$ cat src/rtl/gb_apu_pkg.sv
// rtl/gb_apu_pkg.sv - shared constants and types for the APU audio output path
// Purpose: default I2S slot width and bit-clock divider, plus the stereo sample record.
// Ports: none (package).
package gb_apu_pkg;

  localparam int I2S_WIDTH    = 16;
  localparam int I2S_BCLK_DIV = 4;

  typedef struct packed {
    logic [15:0] l;
    logic [15:0] r;
  } stereo_sample_t;

endpackage

$ cat src/rtl/gb_i2s_clkgen.sv
// rtl/gb_i2s_clkgen.sv - I2S bit clock divider and frame bit counter
// Purpose: divides clk into BCLK, flags the BCLK falling edge and tracks the slot bit index.
// Ports:
//   clk, reset     system clock, synchronous active-high reset
//   bclk_o         bit clock (0 after reset)
//   fall_stb_o     high in the clk cycle whose closing edge takes bclk_o 1->0
//   bit_cnt_o      bit index n presented at the current fall_stb_o
//   frame_start_o  fall_stb_o with n = 0 (frame load point)
module gb_i2s_clkgen
  import gb_apu_pkg::*;
#(
  parameter int WIDTH    = I2S_WIDTH,
  parameter int BCLK_DIV = I2S_BCLK_DIV
) (
  input  logic                         clk,
  input  logic                         reset,
  output logic                         bclk_o,
  output logic                         fall_stb_o,
  output logic [$clog2(2*WIDTH)-1:0]   bit_cnt_o,
  output logic                         frame_start_o
);

  localparam int DIVW = (BCLK_DIV > 1) ? $clog2(BCLK_DIV) : 1;
  localparam int BW   = $clog2(2*WIDTH);
  localparam logic [DIVW-1:0] DIV_LAST = DIVW'(BCLK_DIV - 1);
  localparam logic [BW-1:0]   BIT_LAST = BW'(2*WIDTH - 1);

  logic [DIVW-1:0] div_cnt_q, div_cnt_d;
  logic            bclk_q, bclk_d;
  // bit_cnt_q holds the index that the next fall_stb presents, so it
  // starts at 0 after reset and the first falling edge presents n = 0.
  logic [BW-1:0]   bit_cnt_q, bit_cnt_d;
  logic            div_tc;
  logic            fall_stb;

  always_comb begin
    div_tc    = (div_cnt_q == DIV_LAST);
    div_cnt_d = div_tc ? '0 : div_cnt_q + 1'b1;
    bclk_d    = bclk_q ^ div_tc;
    fall_stb  = div_tc & bclk_q;
    bit_cnt_d = bit_cnt_q;
    if (fall_stb) begin
      bit_cnt_d = (bit_cnt_q == BIT_LAST) ? '0 : bit_cnt_q + 1'b1;
    end
  end

  always_ff @(posedge clk) begin
    if (reset) begin
      div_cnt_q <= '0;
      bclk_q    <= 1'b0;
      bit_cnt_q <= '0;
    end else begin
      div_cnt_q <= div_cnt_d;
      bclk_q    <= bclk_d;
      bit_cnt_q <= bit_cnt_d;
    end
  end

  assign bclk_o        = bclk_q;
  assign fall_stb_o    = fall_stb;
  assign bit_cnt_o     = bit_cnt_q;
  assign frame_start_o = fall_stb & (bit_cnt_q == '0);

endmodule

$ cat src/rtl/gb_apu_i2s_tx.sv
// rtl/gb_apu_i2s_tx.sv - Philips I2S transmitter for the APU stereo mix
// Purpose: buffers one L/R sample and serializes frames as I2S master (BCLK, LRCLK, SDATA).
// Ports:
//   clk, reset            system clock, synchronous active-high reset
//   left_i, right_i       two's complement samples, WIDTH bits each
//   sample_valid_i        sample present; accepted when sample_ready_o is high
//   sample_ready_o        holding register empty (registered)
//   bclk_o, lrclk_o       bit clock and word select (0 = left slot)
//   sdata_o               serial data, MSB first, one BCLK after the LRCLK edge
//   underrun_o            one-clk pulse when a frame starts with no sample available
module gb_apu_i2s_tx
  import gb_apu_pkg::*;
#(
  parameter int WIDTH    = I2S_WIDTH,
  parameter int BCLK_DIV = I2S_BCLK_DIV
) (
  input  logic             clk,
  input  logic             reset,
  input  logic [WIDTH-1:0] left_i,
  input  logic [WIDTH-1:0] right_i,
  input  logic             sample_valid_i,
  output logic             sample_ready_o,
  output logic             bclk_o,
  output logic             lrclk_o,
  output logic             sdata_o,
  output logic             underrun_o
);

  localparam int FW = 2*WIDTH;
  localparam int BW = $clog2(FW);

  logic          fall_stb;
  logic          frame_start;
  logic [BW-1:0] bit_cnt;

  gb_i2s_clkgen #(
    .WIDTH    (WIDTH),
    .BCLK_DIV (BCLK_DIV)
  ) u_clkgen (
    .clk           (clk),
    .reset         (reset),
    .bclk_o        (bclk_o),
    .fall_stb_o    (fall_stb),
    .bit_cnt_o     (bit_cnt),
    .frame_start_o (frame_start)
  );

  logic [FW-1:0] hold_q, hold_d;
  logic          hold_full_q, hold_full_d;
  logic [FW-1:0] last_frame_q, last_frame_d;
  // Bit FW is the line bit; bit FW-1 carries the previous frame's R LSB
  // into the next load, giving the one-BCLK I2S delay.
  logic [FW:0]   sr_q, sr_d;
  logic          lrclk_q, lrclk_d;
  logic          underrun_q, underrun_d;
  logic          xfer;
  logic [FW-1:0] frame_sel;

  always_comb begin
    xfer         = sample_valid_i & ~hold_full_q;
    hold_d       = hold_q;
    hold_full_d  = hold_full_q;
    last_frame_d = last_frame_q;
    sr_d         = sr_q;
    lrclk_d      = lrclk_q;
    underrun_d   = 1'b0;
    frame_sel    = last_frame_q;

    if (frame_start) begin
      if (hold_full_q) begin
        frame_sel   = hold_q;
        hold_full_d = 1'b0;
      end else if (xfer) begin
        // Bypass: a sample arriving exactly at the load goes straight to the frame.
        frame_sel = {left_i, right_i};
      end else begin
        underrun_d = 1'b1;
      end
      last_frame_d = frame_sel;
      sr_d         = {sr_q[FW-1], frame_sel};
    end else begin
      if (xfer) begin
        hold_d      = {left_i, right_i};
        hold_full_d = 1'b1;
      end
      if (fall_stb) begin
        sr_d = {sr_q[FW-1:0], 1'b0};
      end
    end

    if (fall_stb) begin
      lrclk_d = (bit_cnt >= BW'(WIDTH));
    end
  end

  always_ff @(posedge clk) begin
    if (reset) begin
      hold_q       <= '0;
      hold_full_q  <= 1'b0;
      last_frame_q <= '0;
      sr_q         <= '0;
      lrclk_q      <= 1'b0;
      underrun_q   <= 1'b0;
    end else begin
      hold_q       <= hold_d;
      hold_full_q  <= hold_full_d;
      last_frame_q <= last_frame_d;
      sr_q         <= sr_d;
      lrclk_q      <= lrclk_d;
      underrun_q   <= underrun_d;
    end
  end

  assign sample_ready_o = ~hold_full_q;
  assign lrclk_o        = lrclk_q;
  assign sdata_o        = sr_q[FW];
  assign underrun_o     = underrun_q;

endmodule

$ cat config.mk
export PLATFORM = asap7
export DESIGN_NAME = gb_apu_i2s_tx
export DESIGN_NICKNAME = d
export VERILOG_FILES = /design/src/rtl/gb_apu_pkg.sv /design/src/rtl/gb_i2s_clkgen.sv /design/src/rtl/gb_apu_i2s_tx.sv
export SDC_FILE = /design/constraint.sdc
export NUM_CORES = 1
export LEC_CHECK = 0
export CAP_MARGIN = 10
export CORE_UTILIZATION = 63
export CORNER = BC
export CTS_CLUSTER_DIAMETER = 20
export DETAILED_ROUTE_END_ITERATION = 7
export DONT_BUFFER_PORTS = 1
export HOLD_SLACK_MARGIN = 6.0
export PLACE_DENSITY = 0.81
export SLEW_MARGIN = 20
export SYNTH_ARGS = -nofsm -noshare
export SYNTH_HDL_FRONTEND = slang
export SYNTH_SLANG_ARGS = --single-unit
$ cat constraint.sdc
# times in ps, capacitances in fF
create_clock -name clk -period 248 [get_ports clk]
set_clock_uncertainty 20 [all_clocks]
set_input_delay 24.8 -clock clk [delete_from_list [all_inputs] [get_ports clk]]
set_output_delay 24.8 -clock clk [all_outputs]
set_load 5 [all_outputs]
==> impl_metrics.ini, run 1 <==
[status]
outcome = finished clean

[worst_setup_path]
timing.rr.start = u_clkgen.div_cnt_q[0]
crit_type = flip-flop to flip-flop
crit_path_max_fanout = 20
required_ps = 271
critPathLaunchType = flip-flop
cp.arrival_ps = 260
worstSetupEndpointType = flip-flop
crit_path_start = u_clkgen.div_cnt_q[0]

[logic_synthesis]
synth-main-ff-cell = DFFHQNx1
ys_top_cells_by_count = DFFHQNx1 (108), OA211x2 (89), NAND2x1 (78)
ys_seq_elements = 108
synth.distinct_cells = 25
yosysMostFrequentCell = DFFHQNx1
ys_async_sr_fraction_pct = 0
mappedNetlistArea_um2 = 75.3
synth_top_cell_by_area = DFFHQNx1
synth_area_per_cell_um2 = 0.130
yosysWarnings = 1
syn-num-nets = 616
synth.area.top_cells = DFFHQNx1 (42%), OA211x2 (14%), NAND2x1 (9.1%), AOI21x1 (6.4%), AO21x1 (4.8%)
synth.yosys.seq_area_share_pct = 41.8
syn_inst = 581
synth_top_cell_area_share_pct = 41.8

[timing]
grt_setup_unrepaired = false
worst_pin_slew_ps = 215
fin_tns_setup_ps = 0
fmax_mhz = 4230
setup_viol = 0
fin_ws_ps = 11.4
period_share_pct = 95.4
hold_viol_final = 0
fin_crit_ps = 237
relSlewSlack_pct = 32.8
finalMaxSlewViolations = 0

[place]
place.gp.congestion = 0.543
post-place-ws_ps = 30.2
dp_hpwl_um = 819
numPortBuffers = 0

[floorplanning]
rows = 40
ios = 40
die_area_um2 = 167
core_area_um2 = 117
initial_core_util_pct = 64.2
die_w_um = 12.9
die_h_um = 12.9

[layout]
fin_nets = 737
post-route-util_pct = 74.4
post_route_cells_drive_above_1_share_pct = 44.0
area_delta_synth_final_pct = 15.8
n_antenna_cell = 0
fillers = 521

[pwr]
seq_power_share_pct = 54.1
max-vdd-ir-drop_mv = 9.22
power_mw = 1.29
p_switching_mw = 0.326
pwr_density_cell_nw_per_um2 = 14700
comb_power_share_pct = 16.4
p_clk_share_pct = 29.5
p_sw_share_pct = 25.4
leakage_nw = 55.1
p_int_mw = 0.959

[clocking]
clkLatencyLatePin_ps = 50
cts_made_buffers = 9
ctsResizeCount = 0
cts_tree = built
cts_htree_levels = 3
clockBufferDepth = 2
root_buffer = BUFx4
clkTransAtPathRegs_ps = 22
clkSinkCount = 108

[detailed_routing]
wl_m4_um = 145
totalWireLength_um = 1470
wl_m2_um = 511
routedWlPerCell_um = 1.87
drc = 0
dr.pass1.iters = 4
drtIter0Drc = 71
vias_per_cell = 7.14
num_vias = 5621
ant_nets = 0
wl_m3_um = 780

[global_routing]
grt.overflow.total = 0
grt_pass1_vias = 5382
grt_start_max_net_pins = 66
grt_pass1_wl_um = 2440
grt_usage_pct = 11.2

[run]
maxCapViolCount = 0

[worst_hold_path]
hp-start = right_i[0]
hold_class = input port to flip-flop
-- what timing repair did --
item	in CTS	in global routing
hold buffers	130	16
setup buffers	0	0
hold endpoints to repair	100	18
-- per-stage QoR --
step / hold WS (ps) / instance area [µm²] / instances
finish: 9.96 / 87.2 / 787
global route: 7.48 / 87.2 / 787
CTS: -14.2 / 86.0 / 771
detailed placement: 3.40 / 74.8 / 625
global placement: 4.00 / 74.8 / 625
floorplan: 9.36 / 75.3 / 581
-- cell families after synthesis --
| group | share of synthesized area, % |
|---|---|
| XOR/XNOR | 0.639 |
| flip-flops | 41.8 |
| AND/OR/NAND/NOR | 18.2 |
| buffers and inverters | 9.59 |
| AO/OA/AOI/OAI | 29.8 |
-- flip-flops by register name (all words and copies together), names as in the netlist --
signal and flops:
hold_full_q 1, hold_q 32, last_frame_q 32, lrclk_o 1, sr_q 33, u_clkgen.bclk_o 1, u_clkgen.bit_cnt_o 5, u_clkgen.div_cnt_q 2
underrun_o 1
-- layout make-up --
type                            instances  area [µm²]  area share [%]
Multi-Input combinational cell        359        36.6            41.9
Sequential cell                       108        31.5            36.1
Timing Repair Buffer                  162        12.3            14.1
Inverter                               62        2.73            3.13
Tap cell                               80        2.33            2.68
Clock buffer                           16        1.79            2.06
-- per-layer routing --
layer / track usage (%) / up-vias / part of all wire (%)
M7: 0 / - / 0
M6: 0 / 0 / 0
M5: 2.46 / 2 / 2.4
M4: 3.46 / 36 / 9.8
M3: 24.9 / 349 / 53
M2: 23.1 / 2993 / 35
M1: - / 2241 / -
-- power by group through the flow --
| stage | Clock (mW) | Sequential (mW) | Combinational [mW] |
|---|---|---|---|
| global placement | 0 | 0.721 | 0.137 |
| floorplan | 0 | 0.720 | 0.144 |
| global route | 0.398 | 0.696 | 0.219 |
| detailed placement | 0 | 0.721 | 0.138 |
| CTS | 0.380 | 0.695 | 0.202 |
| finish | 0.379 | 0.695 | 0.211 |
-- layout by cell type (no fill, tap or decap), types with 2 or more instances in the layout --
cell,netlist,routed
BUFx2,43,150
AOI21x1,41,41
BUFx4,0,9
AND2x2,4,4
XOR2x2,2,2
OR2x2,2,2
OAI21x1,2,2
BUFx3,5,12
OA21x2,30,30
BUFx12,0,2
DFFHQNx1,108,108
AO21x1,41,40
OR4x1,2,2
BUFx6f,1,4
NOR2x1,2,2
OR3x1,32,32
AND3x1,28,28
OA211x2,89,89
NAND2x1,78,78
INVx1,62,61
-- path summary, 6_finish.rpt --
path                to  slack (ps)  cells past startpoint
max reg2reg  hold_q[5]          11                      6
min reg2reg    lrclk_o          22                      1
max          hold_q[5]          11                      6
min            sr_q[0]          10                      5
-- critical path: stages, from the launching register on --
cell and delay [ps]:
DFFHQNx1 58, NOR3x2 34, AO21x2 31, BUFx3 27, NAND2x1 16, OA211x2 21
BUFx2 13
No activity file was read; power rests on OpenSTA's default activity.
==> run 2, diff against run 1 <==
--- a/config.mk
+++ b/config.mk
@@ -6,13 +6,12 @@
 export NUM_CORES = 1
 export LEC_CHECK = 0
 export CAP_MARGIN = 10
-export CORE_UTILIZATION = 63
+export CORE_UTILIZATION = 34
 export CORNER = BC
 export CTS_CLUSTER_DIAMETER = 20
 export DETAILED_ROUTE_END_ITERATION = 7
 export DONT_BUFFER_PORTS = 1
 export HOLD_SLACK_MARGIN = 6.0
-export PLACE_DENSITY = 0.81
 export SLEW_MARGIN = 20
 export SYNTH_ARGS = -nofsm -noshare
 export SYNTH_HDL_FRONTEND = slang
==> run 2 against run 1 <==
Via count stayed put. Global-route usage is 4.6 points lower. Wire length is 2.3% higher. Final cell count is 4.3% higher. Total power is 4.1% higher. First-iteration DRC count is 120% higher. Fmax hardly changed. Register-to-register slack hardly changed. Sequential share of layout area is 0.79 points lower. Count of clock-buffer cells in the layout is 4 lower. Worst hold slack worse by 1.2 ps. Critical endpoint is now hold_q[13].
==> impl_metrics.ini, run 2 (same netlist as run 1, synthesis figures left out) <==
[floorplanning]
core_area_um2 = 217
die_area_um2 = 285
die_h_um = 16.9
rows = 54
die_w_um = 16.9
initial_core_util_pct = 34.8
ios = 40

[pwr]
p_switching_mw = 0.358
p_sw_share_pct = 26.8
max-vdd-ir-drop_mv = 3.90
power_mw = 1.34
seq_power_share_pct = 52.0
p_clk_share_pct = 32.4
leakage_nw = 56.0
pwr_density_cell_nw_per_um2 = 15000
p_int_mw = 0.980
comb_power_share_pct = 15.6

[status]
outcome = finished clean

[worst_setup_path]
cp-endpoint = hold_q[13]
crit_path_max_fanout = 44
rr_worst_depth = 5
regToRegSetupSlack_ps = 11
path_cells = AND5x2, AO21x2, BUFx6f, OA211x2, BUFx2
timing.rr.start = u_clkgen.bit_cnt_o[1]
crit_type = flip-flop to flip-flop
critPathLaunchType = flip-flop
cp.depth = 5
worst-path-buf-inv = 2
cpLargestDelayFamily = compound AO/OA/AOI/OAI gates
regToRegEndpoint = hold_q[13]
cp.arrival_ps = 262
worstSetupEndpointType = flip-flop
max_stage_delay_ps = 53
crit_path_start = u_clkgen.bit_cnt_o[1]
required_ps = 273
crit_path_top_delay_cell = DFFHQNx1

[timing]
grt_setup_unrepaired = false
fin_tns_setup_ps = 0
fmax_mhz = 4220
setup_viol = 0
finalMaxSlewViolations = 0
relSlewSlack_pct = 34.5
period_share_pct = 95.5
fin_crit_ps = 237
worst_pin_slew_ps = 210
fin_hold_ws_ps = 8.72
hold_viol_final = 0

[layout]
area_delta_synth_final_pct = 18.4
final_cell_mix = BUFx2 (151), DFFHQNx1 (108), OA211x2 (89), NAND2x1 (78), INVx1 (61)
top_register = sr_q
n_antenna_cell = 0
largest_reg_flops = 33
regArea_um2 = 31.5
fillers = 1016
multi_input_area_um2 = 36.6
final_common_cell = BUFx2
reg.largest.list = sr_q x33, hold_q x32, last_frame_q x32
fin_nets = 743
post_route_cells_drive_above_1_share_pct = 44.5

[worst_hold_path]
hold_path_depth = 5
hold_class = input port to flip-flop

[global_routing]
grt_usage_pct = 6.57
grt.overflow.total = 0
grt_start_max_net_pins = 66
m4_usage_pct = 1.79
grt_use_m3_pct = 13.5
grt_pass1_wl_um = 2470
m2_usage_pct = 15.1
grt_pass1_vias = 5351
grt-busiest-layer = M2

[place]
numPortBuffers = 0
dp_hpwl_um = 910
place.gp.congestion = 0.524

[clocking]
clkLatencyLatePin_ps = 52
root_buffer = BUFx4
clkSinkCount = 108
cts_htree_levels = 3
cts_tree = built
cts_made_buffers = 9
clockBufferDepth = 2
clkTransAtPathRegs_ps = 24
ctsResizeCount = 0

[detailed_routing]
totalWireLength_um = 1510
vias_per_cell = 6.85
dr.pass1.iters = 4
routedWlPerCell_um = 1.84
ant_nets = 0
num_vias = 5621
drtIter0Drc = 154
drc = 0

[run]
maxCapViolCount = 0
run 2: cell types whose count changed in the layout (fill, tap and decap cells not counted), sizes merged:
cell	previous run	this run
INV	62	65
BUF	178	180
CKINVDC	0	1
run 2: how the worst min path moves through the flow:
stage                                  to  slack (ps)        start
finish                         hold_q[10]           9  right_i[10]
global route                   hold_q[27]           6   left_i[11]
CTS                            hold_q[25]          -5    left_i[9]
detailed placement  u_clkgen.bit_cnt_o[1]           5        reset
global placement    u_clkgen.bit_cnt_o[1]           5        reset
floorplan                      underrun_o           9        reset
run 2: worst min-delay path: cells and delay by family:
family / cells / cell delay, ps
compound gates: 1 / 20
buf+inv: 4 / 49
run 2: repair_timing:
item	4_1_cts	5_1_grt
endpoints found under the hold margin	100	12
setup buffers	0	0
hold buffers	135	16
run 2: final cells by class:
type / instances / area share, %
Multi-Input combinational cell: 359 / 41.0
Sequential cell: 108 / 35.3
Timing Repair Buffer: 168 / 14.4
Tap cell: 108 / 3.53
Inverter: 62 / 3.06
Clock buffer: 12 / 1.91
Clock inverter: 4 / 0.720
run 2: metrics by stage:
stage	setup slack, ps	area (µm²)	cells	utilization, %
final	11.3	89.1	821	41.2
after CTS	15.0	88.0	805	40.6
after global placement	29.2	75.8	654	35.0
after global routing	6.40	89.1	821	41.2
after floorplan	38.0	75.3	581	-
after detailed placement	26.8	75.8	654	35.0
run 2: power groups by stage:
stage                     clock network [mW]  registers [mW]  logic, mW
after floorplan                            0           0.720      0.144
after global placement                     0           0.722      0.137
after detailed placement                   0           0.722      0.139
after CTS                              0.441           0.696      0.203
after global routing                   0.454           0.698      0.219
final                                  0.433           0.696      0.208
run 2: per-layer routing:
metal / wire [µm] / vias to the layer above
M5: 30 / 0
M4: 90 / 37
M3: 747 / 244
M6: 0 / 0
M7: 0 / -
M1: - / 2253
M2: 638 / 3087
==> run 3, diff against run 2 <==
--- a/config.mk
+++ b/config.mk
@@ -8,7 +8,7 @@
 export CAP_MARGIN = 10
 export CORE_UTILIZATION = 34
 export CORNER = BC
-export CTS_CLUSTER_DIAMETER = 20
+export CTS_CLUSTER_DIAMETER = 25
 export DETAILED_ROUTE_END_ITERATION = 7
 export DONT_BUFFER_PORTS = 1
 export HOLD_SLACK_MARGIN = 6.0
==> constraint.sdc (replaced) <==
# times in ps, capacitances in fF
create_clock -name clk -period 235 [get_ports clk]
set_clock_uncertainty 20 [all_clocks]
set_input_delay 23.5 -clock clk [delete_from_list [all_inputs] [get_ports clk]]
set_output_delay 23.5 -clock clk [all_outputs]
set_load 5 [all_outputs]
==> run 3 against run 2 <==
Sequential share of layout area grew 0.069 points. Flip-flop and latch count is the same. Cell area shrank 0.20%. Wire length grew 0.60%. Non-clock buffer count grew 2. Total power grew 3.6%. Setup slack gained 3.1 ps.
==> impl_metrics.ini, run 3 (same netlist as run 1, synthesis figures left out) <==
[status]
outcome = finished clean

[clocking]
cts_made_buffers = 9
clockBufferDepth = 2
ctsResizeCount = 0
clkSinkCount = 108
cts_tree = built
root_buffer = BUFx4
cts_htree_levels = 3
clkTransAtPathRegs_ps = 22
clkLatencyLatePin_ps = 50

[pwr]
seq_power_share_pct = 53.0
pwr_density_cell_nw_per_um2 = 15600
p_clk_share_pct = 31.2
max-vdd-ir-drop_mv = 3.88
p_int_mw = 1.03
comb_power_share_pct = 15.8
leakage_nw = 56.2
power_mw = 1.39
p_switching_mw = 0.354
p_sw_share_pct = 25.5

[floorplanning]
die_area_um2 = 285
die_h_um = 16.9
initial_core_util_pct = 34.8
core_area_um2 = 217
rows = 54
ios = 40
die_w_um = 16.9

[detailed_routing]
ant_nets = 0
num_vias = 5623
drc = 0
vias_per_cell = 6.84
wl_m4_um = 101
wl_m2_um = 634
wl_m3_um = 743
routedWlPerCell_um = 1.84
drtIter0Drc = 161
dr.pass1.iters = 4
totalWireLength_um = 1520

[place]
dp_cells = 657
post-place-ws_ps = 18.6
placed_area_um2 = 76.0
dp_hpwl_um = 908
numPortBuffers = 0
place.gp.congestion = 0.550

[layout]
largest_reg_flops = 33
fin_nets = 745
final_common_cell = BUFx2
final_cell_mix = BUFx2 (149), DFFHQNx1 (108), OA211x2 (89), NAND2x1 (78), INVx1 (61)
area_delta_synth_final_pct = 18.2
final_area_um2 = 89.0
top_register = sr_q
fin_cells = 822
fillers = 1060
n_antenna_cell = 0
reg.largest.list = sr_q x33, hold_q x32, last_frame_q x32
post-route-util_pct = 41.1
post_route_cells_drive_above_1_share_pct = 44.5

[worst_setup_path]
required_ps = 259
timing.rr.start = u_clkgen.div_cnt_q[0]
worstSetupEndpointType = flip-flop
crit_path_max_fanout = 22
regToRegEndpoint = last_frame_q[1]
cp.arrival_ps = 244
crit_type = flip-flop to flip-flop
rr_worst_depth = 5
critPathLaunchType = flip-flop
regToRegSetupSlack_ps = 14

[global_routing]
grt.overflow.total = 0
grt_usage_pct = 6.69
grt_start_max_net_pins = 66
grt_pass1_wl_um = 2510
grt_pass1_vias = 5405

[timing]
fin_tns_setup_ps = 0
grt_setup_unrepaired = false
fmax_mhz = 4530
period_share_pct = 93.9
fin_hold_ws_ps = 8.97
fin_ws_ps = 14.4
hold_viol_final = 0
worst_pin_slew_ps = 209
finalMaxSlewViolations = 0
relSlewSlack_pct = 34.7
fin_crit_ps = 221
setup_viol = 0

[worst_hold_path]
hold_path_depth = 5
hold_class = input port to flip-flop
whs_endpoint = hold_q[1]
hp-start = right_i[1]

[run]
maxCapViolCount = 0
[run 3: cell count changes in the layout (fill, tap and decap cells not counted), sizes merged]
cell / before / now
BUF: 180 / 183
CKINVDC: 1 / 0
INV: 65 / 64
[run 3: routing by layer]
metal | global-route usage, % | vias up | part of all wire [%]
M3 | 13.7 | 251 | 49
M7 | 0 | - | 0
M1 | - | 2256 | -
M2 | 15.2 | 3079 | 42
M6 | 0 | 0 | 0
M5 | 1.69 | 0 | 2.4
M4 | 1.82 | 37 | 6.7
[run 3: critical path: stages, from the launching register on]
cell,delay (ps)
DFFHQNx1,58
NOR3x2,23
BUFx3,30
AND2x2,48
AOI21x1,13
BUFx2,15
[run 3: what timing repair did]
action,CTS,global route
setup endpoints to repair,0,1
hold buffers,135,14
endpoints found under the hold margin,107,14
setup buffers,0,1
[run 3: worst max-delay path by stage]
stage | startpoint | endpoint | slack, ps | cells past startpoint
floorplan | u_clkgen.div_cnt_q[1] | u_clkgen.bit_cnt_o[4] | 25 | 5
global placement | u_clkgen.bit_cnt_o[2] | hold_q[12] | 24 | 5
detailed placement | u_clkgen.bit_cnt_o[2] | hold_q[12] | 19 | 5
CTS | u_clkgen.bit_cnt_o[0] | underrun_o | 5 | 7
global route | u_clkgen.div_cnt_q[0] | last_frame_q[1] | 11 | 5
finish | u_clkgen.div_cnt_q[0] | last_frame_q[1] | 14 | 5
[run 3: power groups by stage]
stage / registers [mW] / logic (mW) / clock network, mW
floorplan: 0.760 / 0.152 / 0
global placement: 0.761 / 0.147 / 0
global route: 0.735 / 0.230 / 0.457
detailed placement: 0.762 / 0.148 / 0
CTS: 0.734 / 0.214 / 0.437
finish: 0.734 / 0.220 / 0.432
[run 3: final cells by class]
cell class / instances / area (µm²) / share of cell area (%)
clock buffer: 13 / 1.82 / 2.05
timing repair buffer: 170 / 13.0 / 14.7
clock inverter: 2 / 0.146 / 0.164
multi-input combinational: 359 / 36.6 / 41.1
inverter: 62 / 2.73 / 3.07
sequential: 108 / 31.5 / 35.4
tap: 108 / 3.15 / 3.54
